<file path="src/rtl/eth_pkg.sv">
// Shared Ethernet framing constants and the RX deframer state type.
// Also used by the TX FCS inserter.
package eth_pkg;

    localparam logic [7:0]  ETH_PREAMBLE_BYTE = 8'h55;
    localparam logic [7:0]  ETH_SFD           = 8'hD5;
    localparam logic [31:0] ETH_CRC_POLY      = 32'hEDB88320;
    localparam logic [31:0] ETH_CRC_INIT      = 32'hFFFFFFFF;
    localparam logic [31:0] ETH_CRC_RESIDUE   = 32'hDEBB20E3;
    localparam int          ETH_FCS_LEN       = 4;

    typedef enum logic [1:0] {
        ST_IDLE,
        ST_PREAMBLE,
        ST_PAYLOAD,
        ST_DROP
    } deframer_state_e;

endpackage

</file>
<file path="src/rtl/gmii_rx_deframer_if.sv">
// Byte-wide AXI-Stream bundle carrying deframed payload.
// tuser flags a bad frame on the tlast beat.
interface gmii_rx_deframer_if;

    logic [7:0] tdata;
    logic       tvalid;
    logic       tlast;
    logic       tuser;

    modport master (output tdata, output tvalid, output tlast, output tuser);
    modport slave  (input  tdata, input  tvalid, input  tlast, input  tuser);

endinterface

</file>
<file path="src/rtl/crc32_byte.sv">
// Combinational one-byte step of the reflected Ethernet CRC-32.
// Shared with the TX FCS inserter.
module crc32_byte
    import eth_pkg::*;
(
    input  logic [31:0] crc,
    input  logic [7:0]  data,
    output logic [31:0] crc_next
);

    always_comb begin
        crc_next = crc ^ {24'h0, data};
        for (int i = 0; i < 8; i++) begin
            crc_next = crc_next[0] ? ((crc_next >> 1) ^ ETH_CRC_POLY)
                                   : (crc_next >> 1);
        end
    end

endmodule

</file>
<file path="src/rtl/gmii_rx_deframer.sv">
// GMII RX deframer: strips preamble/SFD, checks and removes FCS, emits AXI-Stream.
// Define GMII_RX_DEFRAMER_STATS_EN to add good/bad/dropped frame counters.
module gmii_rx_deframer
    import eth_pkg::*;
#(
    parameter int MIN_FRAME_LEN = 64,
    parameter int MAX_FRAME_LEN = 1518,
    parameter int MAX_PREAMBLE  = 7
) (
    input  logic               i_clk,
    input  logic               i_reset,
    input  logic [7:0]         i_gmii_rxd,
    input  logic               i_gmii_rx_dv,
    input  logic               i_gmii_rx_er,
    gmii_rx_deframer_if.master m_axis
`ifdef GMII_RX_DEFRAMER_STATS_EN
    ,
    output logic [31:0]        o_good_frames,
    output logic [31:0]        o_bad_frames,
    output logic [31:0]        o_dropped_frames
`endif
);

    localparam int DL_DEPTH = ETH_FCS_LEN + 1;
    localparam int LW       = $clog2(MAX_FRAME_LEN + 2);
    localparam int PW       = $clog2(MAX_PREAMBLE + 1);

    localparam logic [LW-1:0] LEN_MIN = LW'(MIN_FRAME_LEN);
    localparam logic [LW-1:0] LEN_MAX = LW'(MAX_FRAME_LEN);
    localparam logic [LW-1:0] LEN_SAT = LW'(MAX_FRAME_LEN + 1);
    localparam logic [PW-1:0] PRE_MAX = PW'(MAX_PREAMBLE);
    localparam logic [2:0]    DL_FULL = 3'(DL_DEPTH);

    deframer_state_e state, state_nxt;

    logic [DL_DEPTH-1:0][7:0] dl;
    logic [2:0]               fill;
    logic [LW-1:0]            len;
    logic [PW-1:0]            pre_cnt;
    logic [31:0]              crc, crc_next;
    logic                     er_seen;
    // Cleared by reset, set by any dv=0 cycle: never lock on mid-frame.
    logic                     armed;

    logic push, emit, fin, last_beat, bad, sfd_hit, drop_entry, vanish;

    crc32_byte u_crc (
        .crc      (crc),
        .data     (i_gmii_rxd),
        .crc_next (crc_next)
    );

    always_ff @(posedge i_clk) begin
        if (i_reset) state <= ST_IDLE;
        else         state <= state_nxt;
    end

    always_comb begin
        state_nxt = state;
        unique case (state)
            ST_IDLE: begin
                if (i_gmii_rx_dv) begin
                    state_nxt = (armed && i_gmii_rxd == ETH_PREAMBLE_BYTE)
                              ? ST_PREAMBLE : ST_DROP;
                end
            end
            ST_PREAMBLE: begin
                if (!i_gmii_rx_dv || i_gmii_rx_er)
                    state_nxt = ST_DROP;
                else if (i_gmii_rxd == ETH_SFD)
                    state_nxt = ST_PAYLOAD;
                else if (i_gmii_rxd != ETH_PREAMBLE_BYTE || pre_cnt == PRE_MAX)
                    state_nxt = ST_DROP;
            end
            ST_PAYLOAD: if (!i_gmii_rx_dv) state_nxt = ST_IDLE;
            ST_DROP:    if (!i_gmii_rx_dv) state_nxt = ST_IDLE;
            default:    state_nxt = ST_IDLE;
        endcase
    end

    always_comb begin
        push       = (state == ST_PAYLOAD) && i_gmii_rx_dv;
        fin        = (state == ST_PAYLOAD) && !i_gmii_rx_dv;
        emit       = push && (fill == DL_FULL);
        last_beat  = fin && (fill == DL_FULL);
        vanish     = fin && (fill != DL_FULL);
        sfd_hit    = (state == ST_PREAMBLE) && (state_nxt == ST_PAYLOAD);
        drop_entry = (state != ST_DROP) && (state_nxt == ST_DROP);
        bad        = (crc != ETH_CRC_RESIDUE) || er_seen || i_gmii_rx_er
                  || (len < LEN_MIN) || (len > LEN_MAX);
    end

    always_ff @(posedge i_clk) begin
        if (i_reset) begin
            m_axis.tdata  <= '0;
            m_axis.tvalid <= 1'b0;
            m_axis.tlast  <= 1'b0;
            m_axis.tuser  <= 1'b0;
            dl            <= '0;
            fill          <= '0;
            len           <= '0;
            pre_cnt       <= '0;
            crc           <= ETH_CRC_INIT;
            er_seen       <= 1'b0;
            armed         <= 1'b0;
        end else begin
            m_axis.tvalid <= emit || last_beat;
            m_axis.tlast  <= last_beat;
            m_axis.tuser  <= last_beat && bad;
            if (emit || last_beat) m_axis.tdata <= dl[DL_DEPTH-1];
            if (!i_gmii_rx_dv) armed <= 1'b1;

            if (state == ST_IDLE)
                pre_cnt <= PW'(1);
            else if (state == ST_PREAMBLE && i_gmii_rxd == ETH_PREAMBLE_BYTE)
                pre_cnt <= pre_cnt + PW'(1);

            if (sfd_hit) begin
                crc     <= ETH_CRC_INIT;
                fill    <= '0;
                len     <= '0;
                er_seen <= 1'b0;
            end else if (push) begin
                crc <= crc_next;
                dl  <= {dl[DL_DEPTH-2:0], i_gmii_rxd};
                if (fill != DL_FULL) fill <= fill + 3'd1;
                if (len != LEN_SAT)  len  <= len + LW'(1);
                if (i_gmii_rx_er)    er_seen <= 1'b1;
            end else if (fin) begin
                fill <= '0;
            end
        end
    end

`ifdef GMII_RX_DEFRAMER_STATS_EN
    always_ff @(posedge i_clk) begin
        if (i_reset) begin
            o_good_frames    <= '0;
            o_bad_frames     <= '0;
            o_dropped_frames <= '0;
        end else begin
            if (last_beat && !bad)      o_good_frames    <= o_good_frames + 32'd1;
            if (last_beat && bad)       o_bad_frames     <= o_bad_frames + 32'd1;
            if (drop_entry || vanish)   o_dropped_frames <= o_dropped_frames + 32'd1;
        end
    end
`endif

endmodule
</file>
<file path="src/flat_wrapper.sv">
// flat-port wrapper written by rule: the top's interface ports become plain ports
module gmii_rx_deframer_flat import eth_pkg::*;
#(
    parameter int MIN_FRAME_LEN = 64,
    parameter int MAX_FRAME_LEN = 1518,
    parameter int MAX_PREAMBLE  = 7
)
  (i_clk, i_reset, i_gmii_rxd, i_gmii_rx_dv, i_gmii_rx_er, m_axis_tdata, m_axis_tvalid, m_axis_tlast, m_axis_tuser);
  gmii_rx_deframer_if m_axis_i ();
  input  logic i_clk;
  input  logic i_reset;
  input  logic [7:0] i_gmii_rxd;
  input  logic i_gmii_rx_dv;
  input  logic i_gmii_rx_er;
  output wire logic [$bits(m_axis_i.tdata)-1:0] m_axis_tdata;
  output wire logic [$bits(m_axis_i.tvalid)-1:0] m_axis_tvalid;
  output wire logic [$bits(m_axis_i.tlast)-1:0] m_axis_tlast;
  output wire logic [$bits(m_axis_i.tuser)-1:0] m_axis_tuser;
  assign m_axis_tdata = m_axis_i.tdata;
  assign m_axis_tvalid = m_axis_i.tvalid;
  assign m_axis_tlast = m_axis_i.tlast;
  assign m_axis_tuser = m_axis_i.tuser;
  gmii_rx_deframer #(.MIN_FRAME_LEN(MIN_FRAME_LEN), .MAX_FRAME_LEN(MAX_FRAME_LEN), .MAX_PREAMBLE(MAX_PREAMBLE)) u_core (.i_clk(i_clk), .i_reset(i_reset), .i_gmii_rxd(i_gmii_rxd), .i_gmii_rx_dv(i_gmii_rx_dv), .i_gmii_rx_er(i_gmii_rx_er), .m_axis(m_axis_i));
endmodule
</file>
<file path="config.mk">
export PLATFORM = asap7
export DESIGN_NAME = gmii_rx_deframer_flat
export DESIGN_NICKNAME = d
export VERILOG_FILES = /design/src/rtl/eth_pkg.sv /design/src/rtl/gmii_rx_deframer_if.sv /design/src/rtl/crc32_byte.sv /design/src/rtl/gmii_rx_deframer.sv /design/src/flat_wrapper.sv
export SDC_FILE = /design/constraint.sdc
export NUM_CORES = 1
export LEC_CHECK = 0
export ABC_CLOCK_PERIOD_IN_PS = 410
export BUFFER_PORTS_ARGS = -buffer_cell BUFx2_ASAP7_75t_R
export CAP_MARGIN = 20
export CORE_ASPECT_RATIO = 0.75
export CORE_UTILIZATION = 30
export CORNER = TC
export CTS_CLUSTER_SIZE = 16
export DETAILED_ROUTE_END_ITERATION = 16
export PLACE_DENSITY_LB_ADDON = 0.1
export SKIP_CTS_REPAIR_TIMING = 1
export SYNTH_ARGS = -nofsm -noshare
export SYNTH_HDL_FRONTEND = slang
export SYNTH_HIERARCHICAL = 1
export SYNTH_MINIMUM_KEEP_SIZE = 0
export SYNTH_SLANG_ARGS = --single-unit
export TNS_END_PERCENT = 5
</file>
<file path="constraint.sdc">
# times in ps, capacitances in fF
create_clock -name i_clk -period 410 [get_ports i_clk]
set_clock_uncertainty 15 [all_clocks]
set_input_delay 20.5 -clock i_clk [delete_from_list [all_inputs] [get_ports i_clk]]
set_output_delay 20.5 -clock i_clk [all_outputs]
set_load 5 [all_outputs]
</file>
; Word level (Yosys, flattened, before mapping)
; Index checks and enable logic that the tools add are counted.
[totals]
reg_bits = 104
in_bits = 12
output_inout_bits = 11
word_cells = 91
[classes]
n_addsub = 3
n_lt_le_gt_ge = 2
n_eq_ne = 13
n_mux = 20
bitwise = 10
reduce_logical = 26
[ops]
columns = operator, count
row1 = $mux 32, 8
row2 = $not 13->14, 8
row3 = $ne 32x32->1 const B, 1
row4 = $xor 32x8->32, 1
row5 = $mux 2, 6
row6 = $add 11x1->11 const B, 1
row7 = $gt 11x11->1 const B, 1
row8 = $lt 11x7->1 const B, 1
row9 = $ne 11x11->1 const B, 1
row10 = $mux 3, 3
row11 = $eq 8x7->1 const B, 1
row12 = $eq 8x8->1 const B, 1
row13 = $logic_and 1x1->1, 8
row14 = $ne 8x7->1 const B, 1
row15 = $reduce_and 2->1, 4
row16 = $logic_or 1x1->1, 7
row17 = $add 3x1->3 const B, 2
row18 = $eq 2x2->1 const B, 3
row19 = $eq 3x3->1 const B, 2
row20 = $pmux 2 s3, 1
row21 = $reduce_or 2->1, 3
row22 = $reduce_bool 2->1, 2
row23 = $ne 3x3->1 const B, 1
row24 = $eq 2x1->1 const B, 1
row25 = 5 further kinds, 6

; Longest topological paths before layout
; Gate-level depths: netlist (run 1).
[logic_depth]
depth_word = 17
ltp_mapped = 8
depth_no_buf = 7

; Hierarchy
; The synthesis (run 1) kept the hierarchy.
[modules_own_cells]
columns = module, n_inst, cells_each, area_per_inst_um2, seq_area_each_um2
row1 = gmii_rx_deframer, 1, 501, 64.589, 30.326
row2 = crc32_byte, 1, 72, 11.693, 0.000

; Least setup slack after synthesis (run 1)
; No wires, ideal clock.
[synth_path]
path_kind = register -> register
from = register u_core.len[1]
to = register u_core.len[8]
setup_time_ps = 15.1
t_arrival_ps = 270.6
t_required_ps = 379.9
path_slack_ps = 109.4
path_stages_with_launch = 6
n_path_buf = 0
synth_period_minus_slack_ps = 300.6
cell_sequence = DFFHQNx1 -> OR4x1 -> OR5x1 -> OR4x1 -> XOR2x2 -> AND2x4
[synth_via]
elab_chain_cells = 2
word_cells_on_any_way = 3
cone_classes = 1 x add/sub / 1 x eq/ne / 1 x reduce/logical
[synth_rtl]
columns = element, line
row1 = "start, declared", gmii_rx_deframer.sv:38  ; logic [LW-1:0] len;
row2 = "start signal, assigned", gmii_rx_deframer.sv:127  ; if (len != LEN_SAT) len <= len + LW'(1);
row3 = branches (longest 2 deep; another with $add 11x1->11), --
; Several ways; the timed one is not identified.
; A chain may end at the register's enable or synchronous reset.

; Final worst setup path (run 1)
; Ends and elaborated chain as after synthesis.

==> results.json, run 1 <==
{
  "port_buffers": 22,
  "max_freq_ghz": 3.10,
  "grt_pass1_vias": 4118,
  "wirelength_um": 1400,
  "path_class": "flop to flop",
  "synthDistinctLibCells": 30,
  "dr.first_iter.drc_count": 133,
  "place.gp.congestion": 0.532,
  "drc": 0,
  "end_kind": "flop",
  "setup_viol": 0,
  "fin_tns_setup_ps": 0,
  "dieHeight_um": 15.8,
  "min_period_ps": 322,
  "synth-async-reset-ratio": 0,
  "place_ws_ps": 92.7,
  "peakVddDrop_mv": 2.36,
  "power_frac_clock": 0.237,
  "tightest_slew_ps": 148,
  "maxCapViolCount": 0,
  "ys_warn_count": 34,
  "core_um2": 248,
  "status": "complete, no violations",
  "p_sw_uw": 206,
  "clk_latency_ps": 70,
  "grt_first_pass_wirelength_um": 2190,
  "period_share": 0.786,
  "hold_viol_final": 0,
  "fp.dieW_um": 20.4,
  "p_int_uw": 489,
  "avgSynthCellArea_um2": 0.133,
  "antenna_left": 0,
  "first_pass_iters": 3,
  "floorplan.initialDensity": 0.308,
  "synth_nets": 585,
  "critPathLaunchType": "flop",
  "layout-drive-gt1-share": 0.383,
  "nets": 626,
  "synth.ff_latch_count": 104,
  "crit_fanout": 6,
  "synth.area.top_cells": "DFFHQNx1, XNOR2x2, NAND2x1",
  "required_ps": 452,
  "synth_common_cells": "DFFHQNx1, NAND2x1, INVx1",
  "comb_power_share": 0.284,
  "cts_buffers": 9,
  "dp_hpwl_um": 987,
  "avgRoutedWirePerCell_um": 1.94,
  "min_path_type": "input port to flop",
  "h-tree-depth": 3,
  "die_area_um2": 323,
  "n_fill_cell": 1171,
  "ys.flop_type": "DFFHQNx1",
  "syn_to_final_growth_pct": 9.38,
  "antenna_cells": 0,
  "ys_seq_area_frac": 0.398,
  "synthCells": 573,
  "io_pins": 23,
  "cts.sinks": 104,
  "pwr_density_cell_mw_per_mm2": 8330,
  "seq_power_share": 0.479,
  "power.leakage_nw": 74.5,
  "vias": 4629,
  "cp.arrival_ps": 364,
  "path_clk_slew_ps": 31,
  "synth.most_common_cell": "DFFHQNx1",
  "synth_top_area_frac": 0.398,
  "timing.final.ws_setup_ps": 87.6,
  "yosys.area.top_type": "DFFHQNx1",
  "root_buffer": "BUFx4",
  "rsz0062_at_grt": "false",
  "cts_tree": "done",
  "grt.overflow.total": 0,
  "grt.total_usage": 0.0548,
  "grt_max_degree": 41,
  "synth_area_um2": 76.3,
  "swShare": 0.297,
  "viasPerCell": 6.44,
  "rows": 50,
  "clk_path_buf_depth": 2,
  "relSlewSlack": 0.538,
  "drv_slew": 0
}
-- through the flow --
stage / power [mW] / util / cells / instance area, um^2 / hold slack, ps
floorplan: 0.520 / - / 573 / 76.3 / 15.9
global placement: 0.542 / 0.322 / 677 / 79.9 / 47.0
detailed placement: 0.541 / 0.322 / 677 / 79.9 / 46.9
CTS: 0.700 / 0.329 / 693 / 81.5 / -35.6
global route: 0.721 / 0.337 / 719 / 83.4 / -0.0427
finish: 0.695 / 0.337 / 719 / 83.4 / 6.12
-- path summary, 6_finish.rpt --
path	startpoint	to	depth (start not counted)	slack (ps)
max	u_core/len[1]$_SDFFE_PP0P_	u_core/len[8]$_SDFFE_PP0P_	5	88
max reg2reg	u_core/len[1]$_SDFFE_PP0P_	u_core/len[8]$_SDFFE_PP0P_	5	88
min reg2reg	u_core/len[2]$_SDFFE_PP0P_	u_core/len[2]$_SDFFE_PP0P_	1	49
min	i_reset	u_core/len[5]$_SDFFE_PP0P_	4	6
-- layer usage --
layer	global-route usage	wire, um	vias up
M1	-	-	1906
M6	0	0	0
M2	0.147	713	2568
M5	0.0135	21	0
M3	0.0886	589	129
M7	0	0	-
M4	0.0215	72	26
-- sequential cells by signal, summed over array words and instances (netlist names), 2 cells and up --
signal               flops
u_core/crc              32
u_core/dl               40
u_core/fill              3
u_core/len              11
u_core/m_axis.tdata      8
u_core/pre_cnt           3
u_core/state             2
-- cells by family (layout without fill, tap and decap cells) --
kind of cell    after synthesis  in the layout  share of synthesized area
simple gates                174            174                      0.212
buf+inv                     110            156                     0.0755
flops                       104            104                      0.398
xor+xnor                     77             77                      0.166
compound gates              108            108                      0.150
-- cell usage in the layout (no fill, tap or decap), drive strengths merged, types with 7 or more instances in the layout --
cell type,n
NAND2,85
XNOR2,66
BUF,70
AND3,7
INV,86
OR3,9
XOR2,11
DFFHQN,104
OA211,54
OR2,33
AND4,9
AND2,10
AO21,42
-- final cells by class --
| cell class | instances | area (um^2) | share of cell area |
|---|---|---|---|
| multi-input combinational | 359 | 40.2 | 0.482 |
| sequential | 104 | 30.3 | 0.363 |
| timing repair buffer | 59 | 4.81 | 0.0577 |
| inverter | 81 | 3.56 | 0.0426 |
| tap | 100 | 2.92 | 0.0349 |
| clock buffer | 11 | 1.15 | 0.0138 |
| clock inverter | 5 | 0.481 | 0.00577 |
-- power by group through the flow --
| stage | combinational, mW | sequential, mW | clock [mW] |
|---|---|---|---|
| after detailed placement | 0.194 | 0.347 | 0 |
| final | 0.197 | 0.333 | 0.165 |
| after CTS | 0.195 | 0.333 | 0.171 |
| after floorplan | 0.175 | 0.345 | 0 |
| after global routing | 0.208 | 0.334 | 0.179 |
| after global placement | 0.196 | 0.347 | 0 |
-- critical path, cell delays in order, from the launching register on --
cell	delay (ps)
DFFHQNx1	70
OR4x1	55
OR5x1	70
OR4x1	45
XOR2x2	36
AND2x4	18
(Power assumes the default switching activity.)
==> inputs of run 2 (changes only) <==
Settings changed: ABC_AREA set to 1, ABC_CLOCK_PERIOD_IN_PS 410 to 300.
Clock period 410 ps to 300 ps, I/O delays scaled along.
==> run 2 against run 1 <==
Sequential cell count is the same. Count of clock-buffer cells in the layout shrank 2. The run now ends with negative setup slack unresolved. Largest cell class unchanged. Highest routed layer unchanged. Power grew 58%. Critical path depth grew 5. Sequential power grew 35%. Synthesized cell count grew 23%. Non-clock buffer count grew 53. Via count grew 24%.
==> results.json, run 2 <==
{
  "status": "finished with violations",
  "violations": "negative setup slack",
  "avgSynthCellArea_um2": 0.127,
  "top_layer": "M5",
  "period_share": 1.04,
  "finalPower_mw": 1.10,
  "n_fill_cell": 1407,
  "synth_area_um2": 89.9,
  "nets": 816,
  "synth_nets": 719,
  "place_ws_ps": -12.1,
  "m4WireLength_um": 58,
  "r2r_start": "u_core/crc[0]$_SDFFE_PP1P_",
  "io_pins": 23,
  "setup_viol": 14,
  "synth-async-reset-ratio": 0,
  "maxCapViolCount": 0,
  "path_clk_slew_ps": 36,
  "largest_reg_flops": 40,
  "hp-start": "i_gmii_rxd[2]",
  "multi_input_area_um2": 52.8,
  "power.leakage_nw": 87.3,
  "cts_buffers": 9,
  "root_buffer": "BUFx4",
  "min_path_type": "input port to flop",
  "ys_warn_count": 34,
  "synth.area.top_cells": "DFFHQNx1, XOR2x2, NAND2x1",
  "drc": 0,
  "grt_pass1_vias": 5263,
  "routed-wl-m3_um": 785,
  "syn_to_final_growth_pct": 15.0,
  "layout-drive-gt1-share": 0.358,
  "r2r_setup_slack_ps": -13,
  "synth.most_common_cell": "NAND2x1",
  "required_ps": 341,
  "synth_common_cells": "NAND2x1, DFFHQNx1, INVx1",
  "critPathLaunchType": "flop",
  "cts_tree": "done",
  "grt_max_degree": 43,
  "grt_first_pass_wirelength_um": 2700,
  "rows": 55,
  "cts.sinks": 104,
  "grt.overflow.total": 0,
  "fp.dieW_um": 22.0,
  "hold_path_end": "u_core/dl[2]$_SDFFE_PP0P_",
  "path_class": "flop to flop",
  "yosys.area.top_type": "DFFHQNx1",
  "reg_top3": "u_core/dl x40, u_core/crc x32, u_core/len x11",
  "synth_top_area_frac": 0.337,
  "min_delay_path_depth": 5,
  "first_pass_iters": 4,
  "fin_tns_setup_ps": -96.9,
  "relSlewSlack": 0.636,
  "timing.hold.ws_ps": 6.39,
  "core_um2": 296,
  "end_kind": "flop",
  "synthDistinctLibCells": 29,
  "wl_m2_um": 864,
  "clk_latency_ps": 71,
  "dr.first_iter.drc_count": 83,
  "antenna_cells": 0,
  "timing.final.ws_setup_ps": -13.4,
  "wirelength_um": 1740,
  "rsz0062_at_grt": "true",
  "max_freq_ghz": 3.19,
  "viasPerCell": 6.25,
  "avgRoutedWirePerCell_um": 1.89,
  "synthCells": 707,
  "top_register": "u_core/dl",
  "ys_seq_area_frac": 0.337,
  "clk_path_buf_depth": 2,
  "antenna_left": 0,
  "min_period_ps": 313,
  "hold_viol_final": 0,
  "tightest_slew_ps": 116,
  "rr_endpoint": "u_core/crc[23]$_SDFFE_PP1P_",
  "stdcell_count": 919,
  "vias": 5745,
  "drv_slew": 0,
  "dp.cells": 871,
  "die_area_um2": 374,
  "final_cell_mix": "NAND2x1, DFFHQNx1, INVx1",
  "final_common_cell": "NAND2x1",
  "dp_hpwl_um": 1300,
  "peakVddDrop_mv": 3.34,
  "floorplan.initialDensity": 0.304,
  "crit_fanout": 6,
  "cp.arrival_ps": 355,
  "regArea_um2": 30.3,
  "place.gp.congestion": 0.531,
  "dieHeight_um": 17.0,
  "port_buffers": 22,
  "h-tree-depth": 3,
  "grt.total_usage": 0.0575,
  "pwr_density_cell_mw_per_mm2": 10600,
  "ys.flop_type": "DFFHQNx1",
  "worst_r2r_path_depth": 10,
  "synth.ff_latch_count": 104
}
run 2: changes by cell type in the layout (fill, tap and decap cells not counted), moves of 39 or more:
cell,before,now
NOR2x1,6,45
BUFx3,5,47
AOI21x1,1,68
OA21x2,5,58
XNOR2x2,47,6
XOR2x2,11,65
OA211x2,54,2
run 2: logic make-up after synthesis:
group	share of synthesized area
buffers and inverters	0.0758
AO/OA/AOI/OAI	0.226
flip-flops	0.337
XOR/XNOR	0.129
AND/OR/NAND/NOR	0.232
run 2: cell type report:
cell class | instances | area share
clock buffer | 9 | 0.00889
clock inverter | 7 | 0.0179
inverter | 100 | 0.0437
multi-input combinational | 477 | 0.510
sequential | 104 | 0.293
tap | 110 | 0.0310
timing repair buffer | 112 | 0.0945
run 2: worst max-delay path by stage:
| stage | cells past startpoint | end | slack [ps] | startpoint |
|---|---|---|---|---|
| after floorplan | 10 | u_core/crc[23]$_SDFFE_PP1P_ | -37 | u_core/crc[0]$_SDFFE_PP1P_ |
| after global placement | 11 | u_core/crc[23]$_SDFFE_PP1P_ | -10 | u_core/crc[0]$_SDFFE_PP1P_ |
| after detailed placement | 11 | u_core/crc[23]$_SDFFE_PP1P_ | -12 | u_core/crc[0]$_SDFFE_PP1P_ |
| after CTS | 11 | u_core/crc[23]$_SDFFE_PP1P_ | -16 | u_core/crc[0]$_SDFFE_PP1P_ |
| after global routing | 9 | u_core/crc[21]$_SDFFE_PP1P_ | -21 | u_core/crc[1]$_SDFFE_PP1P_ |
| final | 10 | u_core/crc[23]$_SDFFE_PP1P_ | -13 | u_core/crc[0]$_SDFFE_PP1P_ |
run 2: power breakdown:
part           switching [mW]  internal [mW]  leakage, nW  total (mW)
sequential             0.0153          0.435         22.9       0.450
clock                   0.169         0.0734         2.15       0.243
combinational           0.196          0.209         62.3       0.405
run 2: per-stage QoR:
| stage | area [um^2] | utilization |
|---|---|---|
| finish | 103 | 0.349 |
| global route | 103 | 0.349 |
| detailed placement | 98.1 | 0.331 |
| global placement | 98.1 | 0.331 |
| CTS | 101 | 0.341 |
| floorplan | 89.9 | - |
run 2: worst max-delay path: stages, from the launching register on:
cell and delay (ps):
DFFHQNx1 63, INVx2 16, XOR2x2 31, XOR2x2 40
XOR2x2 43, INVx4 17, OAI21x1 17, NAND2x2 12
NAND2x1 9, OA21x2 20, NAND2x2 12
run 2: per-layer routing:
layer  vias up  global-route usage
M4          28              0.0154
M5           0              0.0127
M3         105               0.104
M6           0                   0
M7           -                   0
M1        2415                   -
M2        3197               0.149
